### src/rtl/enc_link_ctrl.sv
// ---------------------------------------------------------------------------
// enc_link_ctrl
// Link-layer front end for an external combinational 8b/10b encoder.
// After enable it sends ALIGN_CNT K28.5 commas, then passes source bytes
// through. It forces an idle comma cycle plus one SKIP comma whenever
// SKIP_PERIOD data bytes have been sent back to back. The encoder result
// is registered onto the line, and the running disparity is tracked from
// the popcount of each registered symbol.
//
// Ports
//   clk, rst_n          rising-edge clock, asynchronous active-low reset
//   en                  link enable
//   in_valid/in_ready   source handshake (in_ready is combinational)
//   in_data, in_k       source byte and its control flag
//   enc_data, enc_k     byte and control flag presented to the encoder
//   enc_rd              running disparity presented to the encoder
//   enc_sym             encoder result, same cycle
//   tx_sym, tx_valid    registered line symbol and its valid flag
//   rd_state            current running disparity (0 = RD-, 1 = RD+)
//   aligned             alignment sequence complete, RUN entered
// ---------------------------------------------------------------------------
module enc_link_ctrl #(
  parameter int          ALIGN_CNT   = 16,
  parameter int          SKIP_PERIOD = 256,
  parameter logic [7:0]  IDLE_K      = 8'hBC
) (
  input  logic        clk,
  input  logic        rst_n,
  input  logic        en,
  input  logic        in_valid,
  output logic        in_ready,
  input  logic [7:0]  in_data,
  input  logic        in_k,
  output logic [7:0]  enc_data,
  output logic        enc_k,
  output logic        enc_rd,
  input  logic [9:0]  enc_sym,
  output logic [9:0]  tx_sym,
  output logic        tx_valid,
  output logic        rd_state,
  output logic        aligned
);

  localparam int AW = $clog2(ALIGN_CNT + 1);
  localparam int SW = $clog2(SKIP_PERIOD + 1);

  typedef enum logic [1:0] {OFF, ALIGN, RUN, SKIP} state_t;

  state_t         state;
  logic [AW-1:0]  align_cnt;
  logic [SW-1:0]  skip_cnt;
  logic [AW-1:0]  align_nxt;
  logic           xfer;

  // Saturating increments: counters stop at their parameter value.
  function automatic logic [AW-1:0] align_sat_inc(input logic [AW-1:0] c);
    return (c == AW'(ALIGN_CNT)) ? c : c + AW'(1);
  endfunction

  function automatic logic [SW-1:0] skip_sat_inc(input logic [SW-1:0] c);
    return (c == SW'(SKIP_PERIOD)) ? c : c + SW'(1);
  endfunction

  // Disparity after a symbol: heavy symbols leave RD+, light ones RD-,
  // balanced symbols keep the current disparity.
  function automatic logic rd_after(input logic [9:0] sym, input logic rd);
    logic [3:0] ones;
    ones = '0;
    for (int i = 0; i < 10; i++) ones = ones + {3'b000, sym[i]};
    if (ones > 4'd5)      return 1'b1;
    else if (ones < 4'd5) return 1'b0;
    else                  return rd;
  endfunction

  // Readiness drops the same cycle en falls or the run limit is reached.
  assign in_ready  = en && (state == RUN) && (skip_cnt < SW'(SKIP_PERIOD));
  assign xfer      = in_valid && in_ready;
  assign enc_rd    = rd_state;
  assign align_nxt = align_sat_inc(align_cnt);

  // Anything that is not an accepted byte is an idle comma.
  always_comb begin
    enc_data = IDLE_K;
    enc_k    = 1'b1;
    if (xfer) begin
      enc_data = in_data;
      enc_k    = in_k;
    end
  end

  // Line register stage: encoder output captured, disparity advanced.
  always_ff @(posedge clk or negedge rst_n) begin
    if (!rst_n) begin
      state     <= OFF;
      tx_sym    <= 10'h000;
      tx_valid  <= 1'b0;
      rd_state  <= 1'b0;
      aligned   <= 1'b0;
      align_cnt <= '0;
      skip_cnt  <= '0;
    end else if (state == OFF) begin
      tx_valid  <= 1'b0;
      align_cnt <= '0;
      skip_cnt  <= '0;
      if (en) state <= ALIGN;
    end else if (!en) begin
      // Leaving the link: no symbol this edge, tx_sym and rd_state hold.
      state     <= OFF;
      tx_valid  <= 1'b0;
      aligned   <= 1'b0;
      align_cnt <= '0;
      skip_cnt  <= '0;
    end else begin
      tx_sym   <= enc_sym;
      tx_valid <= 1'b1;
      rd_state <= rd_after(enc_sym, rd_state);
      case (state)
        ALIGN: begin
          align_cnt <= align_nxt;
          if (align_nxt == AW'(ALIGN_CNT)) begin
            state   <= RUN;
            aligned <= 1'b1;
          end
        end
        RUN: begin
          if (xfer) skip_cnt <= skip_sat_inc(skip_cnt);
          else      skip_cnt <= '0;
          if (skip_cnt == SW'(SKIP_PERIOD)) state <= SKIP;
        end
        SKIP: begin
          skip_cnt <= '0;
          state    <= RUN;
        end
        default: state <= OFF;
      endcase
    end
  end

endmodule
### config.mk
export PLATFORM = asap7
export DESIGN_NAME = enc_link_ctrl
export DESIGN_NICKNAME = d
export VERILOG_FILES = /design/src/rtl/enc_link_ctrl.sv
export SDC_FILE = /design/constraint.sdc
export NUM_CORES = 1
export LEC_CHECK = 0
export BUFFER_PORTS_ARGS = -buffer_cell BUFx2_ASAP7_75t_R
export CAP_MARGIN = 20
export CORE_MARGIN = 1
export CORE_UTILIZATION = 54
export CORNER = TC
export CTS_CLUSTER_DIAMETER = 20
export DETAILED_ROUTE_END_ITERATION = 10
export HOLD_SLACK_MARGIN = 5.0
export PLACE_DENSITY = 0.81
export SETUP_SLACK_MARGIN = 20.0
export SYNTH_ARGS = -nofsm -noshare
export SYNTH_HDL_FRONTEND = slang
export SYNTH_SLANG_ARGS = --single-unit
### constraint.sdc
# times in ps, capacitances in fF
create_clock -name clk -period 600 [get_ports clk]
set_input_delay 120 -clock clk [delete_from_list [all_inputs] [get_ports clk]]
set_output_delay 120 -clock clk [all_outputs]
set_load 0.5 [all_outputs]
==> impl_metrics.tcl, run 1 <==
set metrics [dict create \
    drtPass1Iterations 3 \
    ant_nets 0 \
    wl_m2_um 151 \
    ys_seq_elements 29 \
    drv_slew 0 \
    min_period_ps 493 \
    crit_required_ps 629 \
    port_buffers 46 \
    clkLatencyLatePin_ps 50 \
    hold_buffers 0 \
    yosys_warnings 1 \
    hold_violations 0 \
    dieWidth_um 8.90 \
    hold_class "register to register" \
    final.setup.tns_ps 0 \
    synth_area_um2 25.7 \
    cp-start-kind "input port" \
    synth_top_area_cell "DFFASRHQNx1" \
    dieArea_um2 79.2 \
    path_max_fanout 2 \
    ir_drop_mv 1.14 \
    place_congestion 0.518 \
    hold_ws_ps 65.7 \
    coreArea_um2 46.3 \
    fp.dieH_um 8.90 \
    grt_pass1_vias 1828 \
    yosysTopAreaCellShare 0.427 \
    maxCapViolations 0 \
    grt_max_degree 30 \
    antenna_cells 0 \
    ctsResizeCount 0 \
    clk_pin_slew_ps 27 \
    m3_wirelength_um 231 \
    synth_ff_type "DFFASRHQNx1" \
    synth.cells.most_frequent "35 x INVx1, 29 x DFFASRHQNx1, 20 x AO21x1" \
    yosysMostFrequentCell "INVx1" \
    end_kind "register" \
    setup_violations 0 \
    cts_setup_buffers 0 \
    grt-ovfl-total 0 \
    rsz0062_at_grt "no" \
    dpl.hpwl_um 360 \
    synthCells 187 \
    drt-initial-drc-count 38 \
    worstMarginPinSlew_ps 129 \
    finalNetCount 287 \
    fin_skew_ps 4.43 \
    fin_crit_sh 0.822 \
    routedWlPerCell_um 1.48 \
    rows 25 \
    p_per_area_nw_per_um2 4480 \
    leakagePower_nw 22.3 \
    critPathKind "input port to register" \
    clock-root-buffer "BUFx2" \
    final_area_um2 31.7 \
    yosysSeqAreaShare 0.427 \
    final_util 0.684 \
    wl_um 457 \
    yosys.cell_types.count 32 \
    area_delta_synth_final_pct 23.2 \
    cts.path.max_buffers 2 \
    htreeDepth 2 \
    cts_tree "built" \
    relSlewSlack 0.598 \
    cts_made_buffers 5 \
    drc 0 \
    synth.area.top_cells "DFFASRHQNx1 43%, AO21x1 6.8%, AND2x2 6.5%" \
    avgSynthCellArea_um2 0.138 \
    viasPerCell 5.89 \
    dpl_cell_area_um2 30.8 \
    grt.total_usage 0.0792 \
    wl_m4_um 51 \
    start_util 0.556 \
    num_vias 1820 \
    grt_pass1_wl_um 792 \
    status "completed" \
    timing.fmax_mhz 2030 \
    io-pin-count 47 \
    postSynth.asyncResetShare 1.00 \
    drive_above_1_share 0.378 \
    cts.sinks 29 \
    cp.arrival_ps 522 \
]
cells by family after synthesis:
group / Yosys count / synth area share
other: 1 / 0.00170
XOR/XNOR: 2 / 0.0125
AND/OR/NAND/NOR: 58 / 0.214
AO/OA/AOI/OAI: 43 / 0.192
flip-flops: 29 / 0.427
buffers and inverters: 48 / 0.105
adder cells (fa/ha/maj): 6 / 0.0476
critical path, stage by stage:
cell and delay (ps):
BUFx2 19, FAx1 70, FAx1 77, INVx1 20, FAx1 61, AND2x2 36
FAx1 43, OA21x2 24, OA211x2 37, AOI211x1 14
final timing paths:
kind                                    startpoint                       to  slack [ps]  depth (start not counted)
setup / recovery                        enc_sym[0]       enc_rd$_DFFE_PN0P_         107                         10
max in group asynchronous                    rst_n  skip_cnt[4]$_DFFE_PN0P_         482                          1
setup reg to reg              state[0]$_DFFE_PN0P_       enc_rd$_DFFE_PN0P_         312                          4
hold / removal             skip_cnt[5]$_DFFE_PN0P_  skip_cnt[5]$_DFFE_PN0P_          66                          1
min in group asynchronous                    rst_n      aligned$_DFFE_PN0P_          83                          1
hold reg to reg            skip_cnt[5]$_DFFE_PN0P_  skip_cnt[5]$_DFFE_PN0P_          66                          1
area by class of cell:
cell class | instances | area (um2)
clock buffers | 8 | 0.919
fillers | 249 | 14.6
inverters | 38 | 1.71
multi-input cells | 109 | 12.0
flip-flops and latches | 29 | 11.0
well taps | 50 | 1.46
tie cells | 29 | 1.27
repair buffers | 46 | 3.35
report_power, final:
part	switching, mW	internal, mW	total (mW)
Sequential	0.00384	0.0477	0.0515
Combinational	0.0214	0.0228	0.0443
Clock	0.0197	0.0265	0.0462
metal layers:
metal | part of all wire | GRT usage | vias to the layer above
M2 | 0.33 | 0.167 | 960
M1 | - | - | 707
M3 | 0.51 | 0.154 | 123
M6 | 0 | 0 | 0
M7 | 0 | 0 | -
M4 | 0.11 | 0.0328 | 30
M5 | 0.050 | 0.0349 | 0
stage by stage:
stage / std cells / power (mW) / setup slack, ps
floorplan: 215 / 0.0855 / 109
global placement: 301 / 0.0968 / 68.9
detailed placement: 301 / 0.0973 / 47.7
CTS: 309 / 0.143 / 104
global route: 309 / 0.148 / 88.1
finish: 309 / 0.142 / 107
state kept, by name (all words and copies together), names as in the netlist:
register	count
tx_sym	10
tx_valid	1
align_cnt	5
aligned	1
enc_rd	1
skip_cnt	9
state	2
placed cells by master (no fill, tap or decap), drive strengths merged:
master     synthesis  routed
INV               38      38
NAND2              5       5
XNOR2              2       2
OR2                6       6
AND5               2       2
OA211              1       1
AO32               4       4
DFFASRHQN         29      29
AO221              1       1
AO31               2       2
TIEHI              1      29
FA                 6       6
NOR3               2       2
AOI211             1       1
AND3               8       8
OR4                1       1
OA21               5       5
OAI22              2       2
AO21              20      20
AOI21              1       1
OR3                8       8
AND2              19      19
OA31               2       2
BUF               10      54
OAI21              4       4
AND4               4       4
NOR2               3       3
Note: power is estimated with default switching activity, not from simulation.
==> inputs of run 2 (changes only) <==
- clock period: 600 -> 480 ps (I/O delays scaled with it)
==> run 2 against run 1 <==
Combinational power increased by 28%. Flip-flop and latch count unchanged. Register-to-register slack got worse by 130 ps. Critical path type unchanged. Cell count increased by 0.32%. Power increased by 18%.
==> impl_metrics.tcl, run 2 (synthesis results as in run 1) <==
set metrics [dict create \
    grt_max_degree 30 \
    rsz0062_at_grt "no" \
    drive_above_1_share 0.392 \
    finalNetCount 288 \
    m3_usage 0.146 \
    layout.cells.non_filler 310 \
    cts.sinks 29 \
    layout_common_cells "51 x BUFx2, 32 x INVx1, 29 x DFFASRHQNx1, 29 x TIEHIx1, 20 x AO21x1" \
    leakagePower_nw 22.1 \
    final.setup.tns_ps 0 \
    dieArea_um2 79.2 \
    grt_pass1_wl_um 758 \
    path_max_fanout 2 \
    cts_made_buffers 5 \
    io-pin-count 47 \
    setup_violations 0 \
    maxCapViolations 0 \
    crit_slowest_cell "FAx1" \
    reg.largest.list "tx_sym (10), skip_cnt (9), align_cnt (5)" \
    cts_tree "built" \
    busiest_layer "M2" \
    reg2reg_depth 4 \
    ctsResizeCount 0 \
    status "completed" \
    p_per_area_nw_per_um2 5290 \
    place_inst 302 \
    coreArea_um2 46.3 \
    fin_crit_sh 0.916 \
    cp.arrival_ps 470 \
    ant_nets 0 \
    dpl_cell_area_um2 30.9 \
    ir_drop_mv 1.45 \
    relSlewSlack 0.610 \
    hold_buffers 0 \
    viasPerCell 5.93 \
    drt-initial-drc-count 22 \
    setup_slack_ps 40.4 \
    cts.path.max_buffers 2 \
    grt-ovfl-total 0 \
    start_util 0.556 \
    worstMarginPinSlew_ps 125 \
    cp-start-kind "input port" \
    min_period_ps 440 \
    critical_path.startpoint "enc_sym[0]" \
    crit_required_ps 510 \
    power_uw 167 \
    rows 25 \
    critPathKind "input port to register" \
    place_ws_ps -17.0 \
    port_buffers 46 \
    drv_slew 0 \
    routedWlPerCell_um 1.43 \
    place_congestion 0.507 \
    largest_reg_flops 10 \
    final_util 0.683 \
    fp.dieH_um 8.90 \
    cpPeakStageDelay_ps 66 \
    m4_usage 0.0296 \
    num_vias 1837 \
    hold_class "input port to async pin" \
    final_common_cell "BUFx2" \
    antenna_cells 0 \
    grt_pass1_vias 1845 \
    timing.fmax_mhz 2270 \
    dieWidth_um 8.90 \
    clock-root-buffer "BUFx2" \
    htreeDepth 2 \
    dpl.hpwl_um 344 \
    hold_ws_ps 60.4 \
    final_area_um2 31.6 \
    grt_use_m2 0.155 \
    drtPass1Iterations 2 \
    hold_violations 0 \
    grt.total_usage 0.0750 \
    wl_um 443 \
    drc 0 \
    clk_pin_slew_ps 32 \
    clkLatencyLatePin_ps 52 \
    crit_chain "BUFx2 -> FAx1 -> FAx1 -> INVx1 -> FAx1 -> AND2x2 -> FAx1 -> OA21x2 -> OA211x2 -> AOI211x1" \
    path_common_cell "FAx1" \
    reg2reg_from "state[0]$_DFFE_PN0P_" \
    end_kind "register" \
    area_delta_synth_final_pct 22.8 \
    largest-register "tx_sym" \
    cts_setup_buffers 0 \
    fin_skew_ps 5.44 \
]
[run 2: cell count changes in the layout (fill, tap and decap cells not counted), sizes merged]
cell	previous run	this run
INV	38	40
BUF	54	53
[run 2: path summary, 6_finish.rpt]
path | end | slack [ps]
min reg2reg | skip_cnt[5]$_DFFE_PN0P_ | 66
min | align_cnt[1]$_DFFE_PN0P_ | 60
max in group asynchronous | skip_cnt[5]$_DFFE_PN0P_ | 389
max reg2reg | enc_rd$_DFFE_PN0P_ | 187
max | enc_rd$_DFFE_PN0P_ | 40
min in group clk | tx_sym[0]$_DFFE_PN0P_ | 65
[run 2: critical path: cells and delay by family]
kind                       cells  cell delay [ps]
buffers and inverters          2               40
adders and majority gates      4              227
AOI/OAI and AO/OA              3               74
and+or+nand+nor                1               32
[run 2: layout make-up]
type	count	area, um2
Clock buffer	6	0.539
Timing Repair Buffer	47	3.44
Fill cell	257	14.7
Tap cell	50	1.46
Clock inverter	2	0.160
Tie cell	29	1.27
Sequential cell	29	11.0
Inverter	38	1.75
Multi-Input combinational cell	109	12.0
[run 2: power breakdown]
group          switching, mW  internal [mW]  leakage (nW)  total [mW]
sequential           0.00486         0.0595          4.48      0.0644
clock                 0.0266         0.0194         0.759      0.0459
combinational         0.0270         0.0299          16.9      0.0569
[run 2: per-layer routing]
metal	wire [um]	part of all wire
M6	0	0
M3	217	0.49
M2	159	0.36
M5	28	0.063
M7	0	0
M4	38	0.086
==> inputs of run 3 (changes only) <==
--- a/config.mk
+++ b/config.mk
@@ -9,3 +9,3 @@
 export CAP_MARGIN = 20
-export CORE_MARGIN = 1
+export CORE_MARGIN = 3
 export CORE_UTILIZATION = 54
==> constraint.sdc (replaced) <==
# times in ps, capacitances in fF
create_clock -name clk -period 480 [get_ports clk]
set_input_delay 72 -clock clk [delete_from_list [all_inputs] [get_ports clk]]
set_output_delay 72 -clock clk [all_outputs]
set_load 0.5 [all_outputs]
==> run 3 against run 2 <==
Power grew 4.8%. Non-clock buffer count is the same. Wire length grew 23%. First-iteration DRC count grew 120%. Highest routed layer unchanged.
==> impl_metrics.tcl, run 3 (synthesis results as in run 1) <==
set metrics [dict create \
    status "completed" \
    dpl.hpwl_um 458 \
    antenna_cells 0 \
    grt-ovfl-total 0 \
    reg2reg_from "state[0]$_DFFE_PN0P_" \
    ir_drop_mv 1.91 \
    dieWidth_um 12.9 \
    maxCapViolations 0 \
    timing.fmax_mhz 2360 \
    finalNetCount 288 \
    sw_frac_of_total 0.324 \
    hold_violations 0 \
    layout_common_cells "52 x BUFx2, 35 x INVx1, 29 x DFFASRHQNx1, 29 x TIEHIx1, 20 x AO21x1" \
    grt.total_usage 0.0413 \
    clkLatencyLatePin_ps 50 \
    hold_class "input port to async pin" \
    p_per_area_nw_per_um2 5540 \
    coreArea_um2 44.4 \
    final_common_cell "BUFx2" \
    viasPerCell 5.84 \
    layout.cells.non_filler 308 \
    ant_nets 0 \
    seqPwrFrac 0.368 \
    crit_end "enc_rd$_DFFE_PN0P_" \
    critPathKind "input port to register" \
    pwr-share-comb 0.323 \
    crit_slowest_cell "FAx1" \
    rsz0062_at_grt "no" \
    power_switching_uw 56.7 \
    fp.dieH_um 12.9 \
    reg.largest.list "tx_sym (10), skip_cnt (9), align_cnt (5)" \
    internal-power_uw 119 \
    rows 24 \
    min_period_ps 424 \
    htreeDepth 2 \
    reg2reg_depth 4 \
    dieArea_um2 166 \
    cts.sinks 29 \
    grt_pass1_wl_um 862 \
    pwr-share-clk 0.309 \
    critical_path.startpoint "enc_sym[7]" \
    cp.arrival_ps 454 \
    hold_ws_ps 33.0 \
    largest-register "tx_sym" \
    cts.path.max_buffers 2 \
    path_max_fanout 2 \
    wl_um 545 \
    crit_chain "BUFx2 -> INVx1 -> FAx1 -> INVx1 -> FAx1 -> INVx1 -> FAx1 -> AND2x2 -> FAx1 -> OA21x2 -> OA211x2 -> AOI211x1" \
    fin_skew_ps 4.15 \
    place_congestion 0.509 \
    end_kind "register" \
    cp-start-kind "input port" \
    drtPass1Iterations 4 \
    place_inst 300 \
    setup_slack_ps 55.9 \
    worstMarginPinSlew_ps 131 \
    r2r-end "enc_rd$_DFFE_PN0P_" \
    grt_pass1_vias 1740 \
    hold_buffers 0 \
    leakagePower_nw 22.3 \
    clock-root-buffer "BUFx2" \
    setup_violations 0 \
    routedWlPerCell_um 1.77 \
    drv_slew 0 \
    crit_required_ps 510 \
    drt-initial-drc-count 48 \
    largest_reg_flops 10 \
    io-pin-count 47 \
    fin_crit_sh 0.884 \
    place_ws_ps -2.30 \
    cpPeakStageDelay_ps 59 \
    grt_max_degree 30 \
    num_vias 1800 \
    final_util 0.712 \
    relSlewSlack 0.591 \
    cts_made_buffers 5 \
    ctsResizeCount 0 \
    clk_pin_slew_ps 29 \
    cts_setup_buffers 0 \
    port_buffers 46 \
    drc 0 \
    area_delta_synth_final_pct 23.0 \
    start_util 0.579 \
    path_common_cell "FAx1" \
    drive_above_1_share 0.381 \
    cts_tree "built" \
    regToRegSetupSlack_ps 192 \
]
==> run 3: changes by cell type in the layout (fill, tap and decap cells not counted), sizes merged <==
cell  previous run  this run
BUF             53        55
INV             40        38
==> run 3: layout make-up <==
type	count	area (um2)
Clock buffer	8	0.846
Tie cell	29	1.27
Sequential cell	29	11.0
Multi-Input combinational cell	109	12.0
Fill cell	255	12.8
Timing Repair Buffer	47	3.44
Tap cell	48	1.40
Inverter	38	1.71
==> run 3: how the worst min path moves through the flow <==
stage / startpoint / cells after the start / to / slack [ps]
2_1_floorplan: rst_n / 0 / align_cnt[0]$_DFFE_PN0P_ / 51
3_3_place_gp: skip_cnt[5]$_DFFE_PN0P_ / 1 / skip_cnt[5]$_DFFE_PN0P_ / 68
3_5_place_dp: skip_cnt[5]$_DFFE_PN0P_ / 1 / skip_cnt[5]$_DFFE_PN0P_ / 68
4_1_cts: rst_n / 1 / align_cnt[4]$_DFFE_PN0P_ / 38
5_1_grt: rst_n / 1 / align_cnt[4]$_DFFE_PN0P_ / 36
6_report: rst_n / 1 / align_cnt[4]$_DFFE_PN0P_ / 33
==> run 3: metrics by stage <==
| stage | area (um2) | TNS (ps) | total power [mW] |
|---|---|---|---|
| 5_1_grt | 31.6 | 0 | 0.183 |
| 3_5_place_dp | 30.8 | -2.30 | 0.124 |
| 6_report | 31.6 | 0 | 0.175 |
| 4_1_cts | 31.6 | 0 | 0.177 |
| 3_3_place_gp | 30.8 | 0 | 0.122 |
| 2_1_floorplan | 26.9 | 0 | 0.107 |
==> run 3: power groups by stage <==
stage          logic (mW)  registers [mW]  clock network, mW
3_3_place_gp       0.0565          0.0659                  0
4_1_cts            0.0578          0.0646             0.0548
2_1_floorplan      0.0423          0.0646                  0
6_report           0.0565          0.0645             0.0542
3_5_place_dp       0.0576          0.0662                  0
5_1_grt            0.0607          0.0651             0.0572
==> run 3: critical path: cells and delay by family <==
family | cells | cell delay [ps]
buf+inv | 4 | 66
compound gates | 3 | 76
fa+ha+maj | 4 | 203
simple gates | 1 | 35
==> run 3: metal layers <==
metal  vias up  global-route usage  wire length (um)
M7           -                   0                 0
M1         709                   -                 -
M6           0                   0                 0
M5           0              0.0233                46
M3         105              0.0766               251
M2         950              0.0717               167
M4          36              0.0330                80
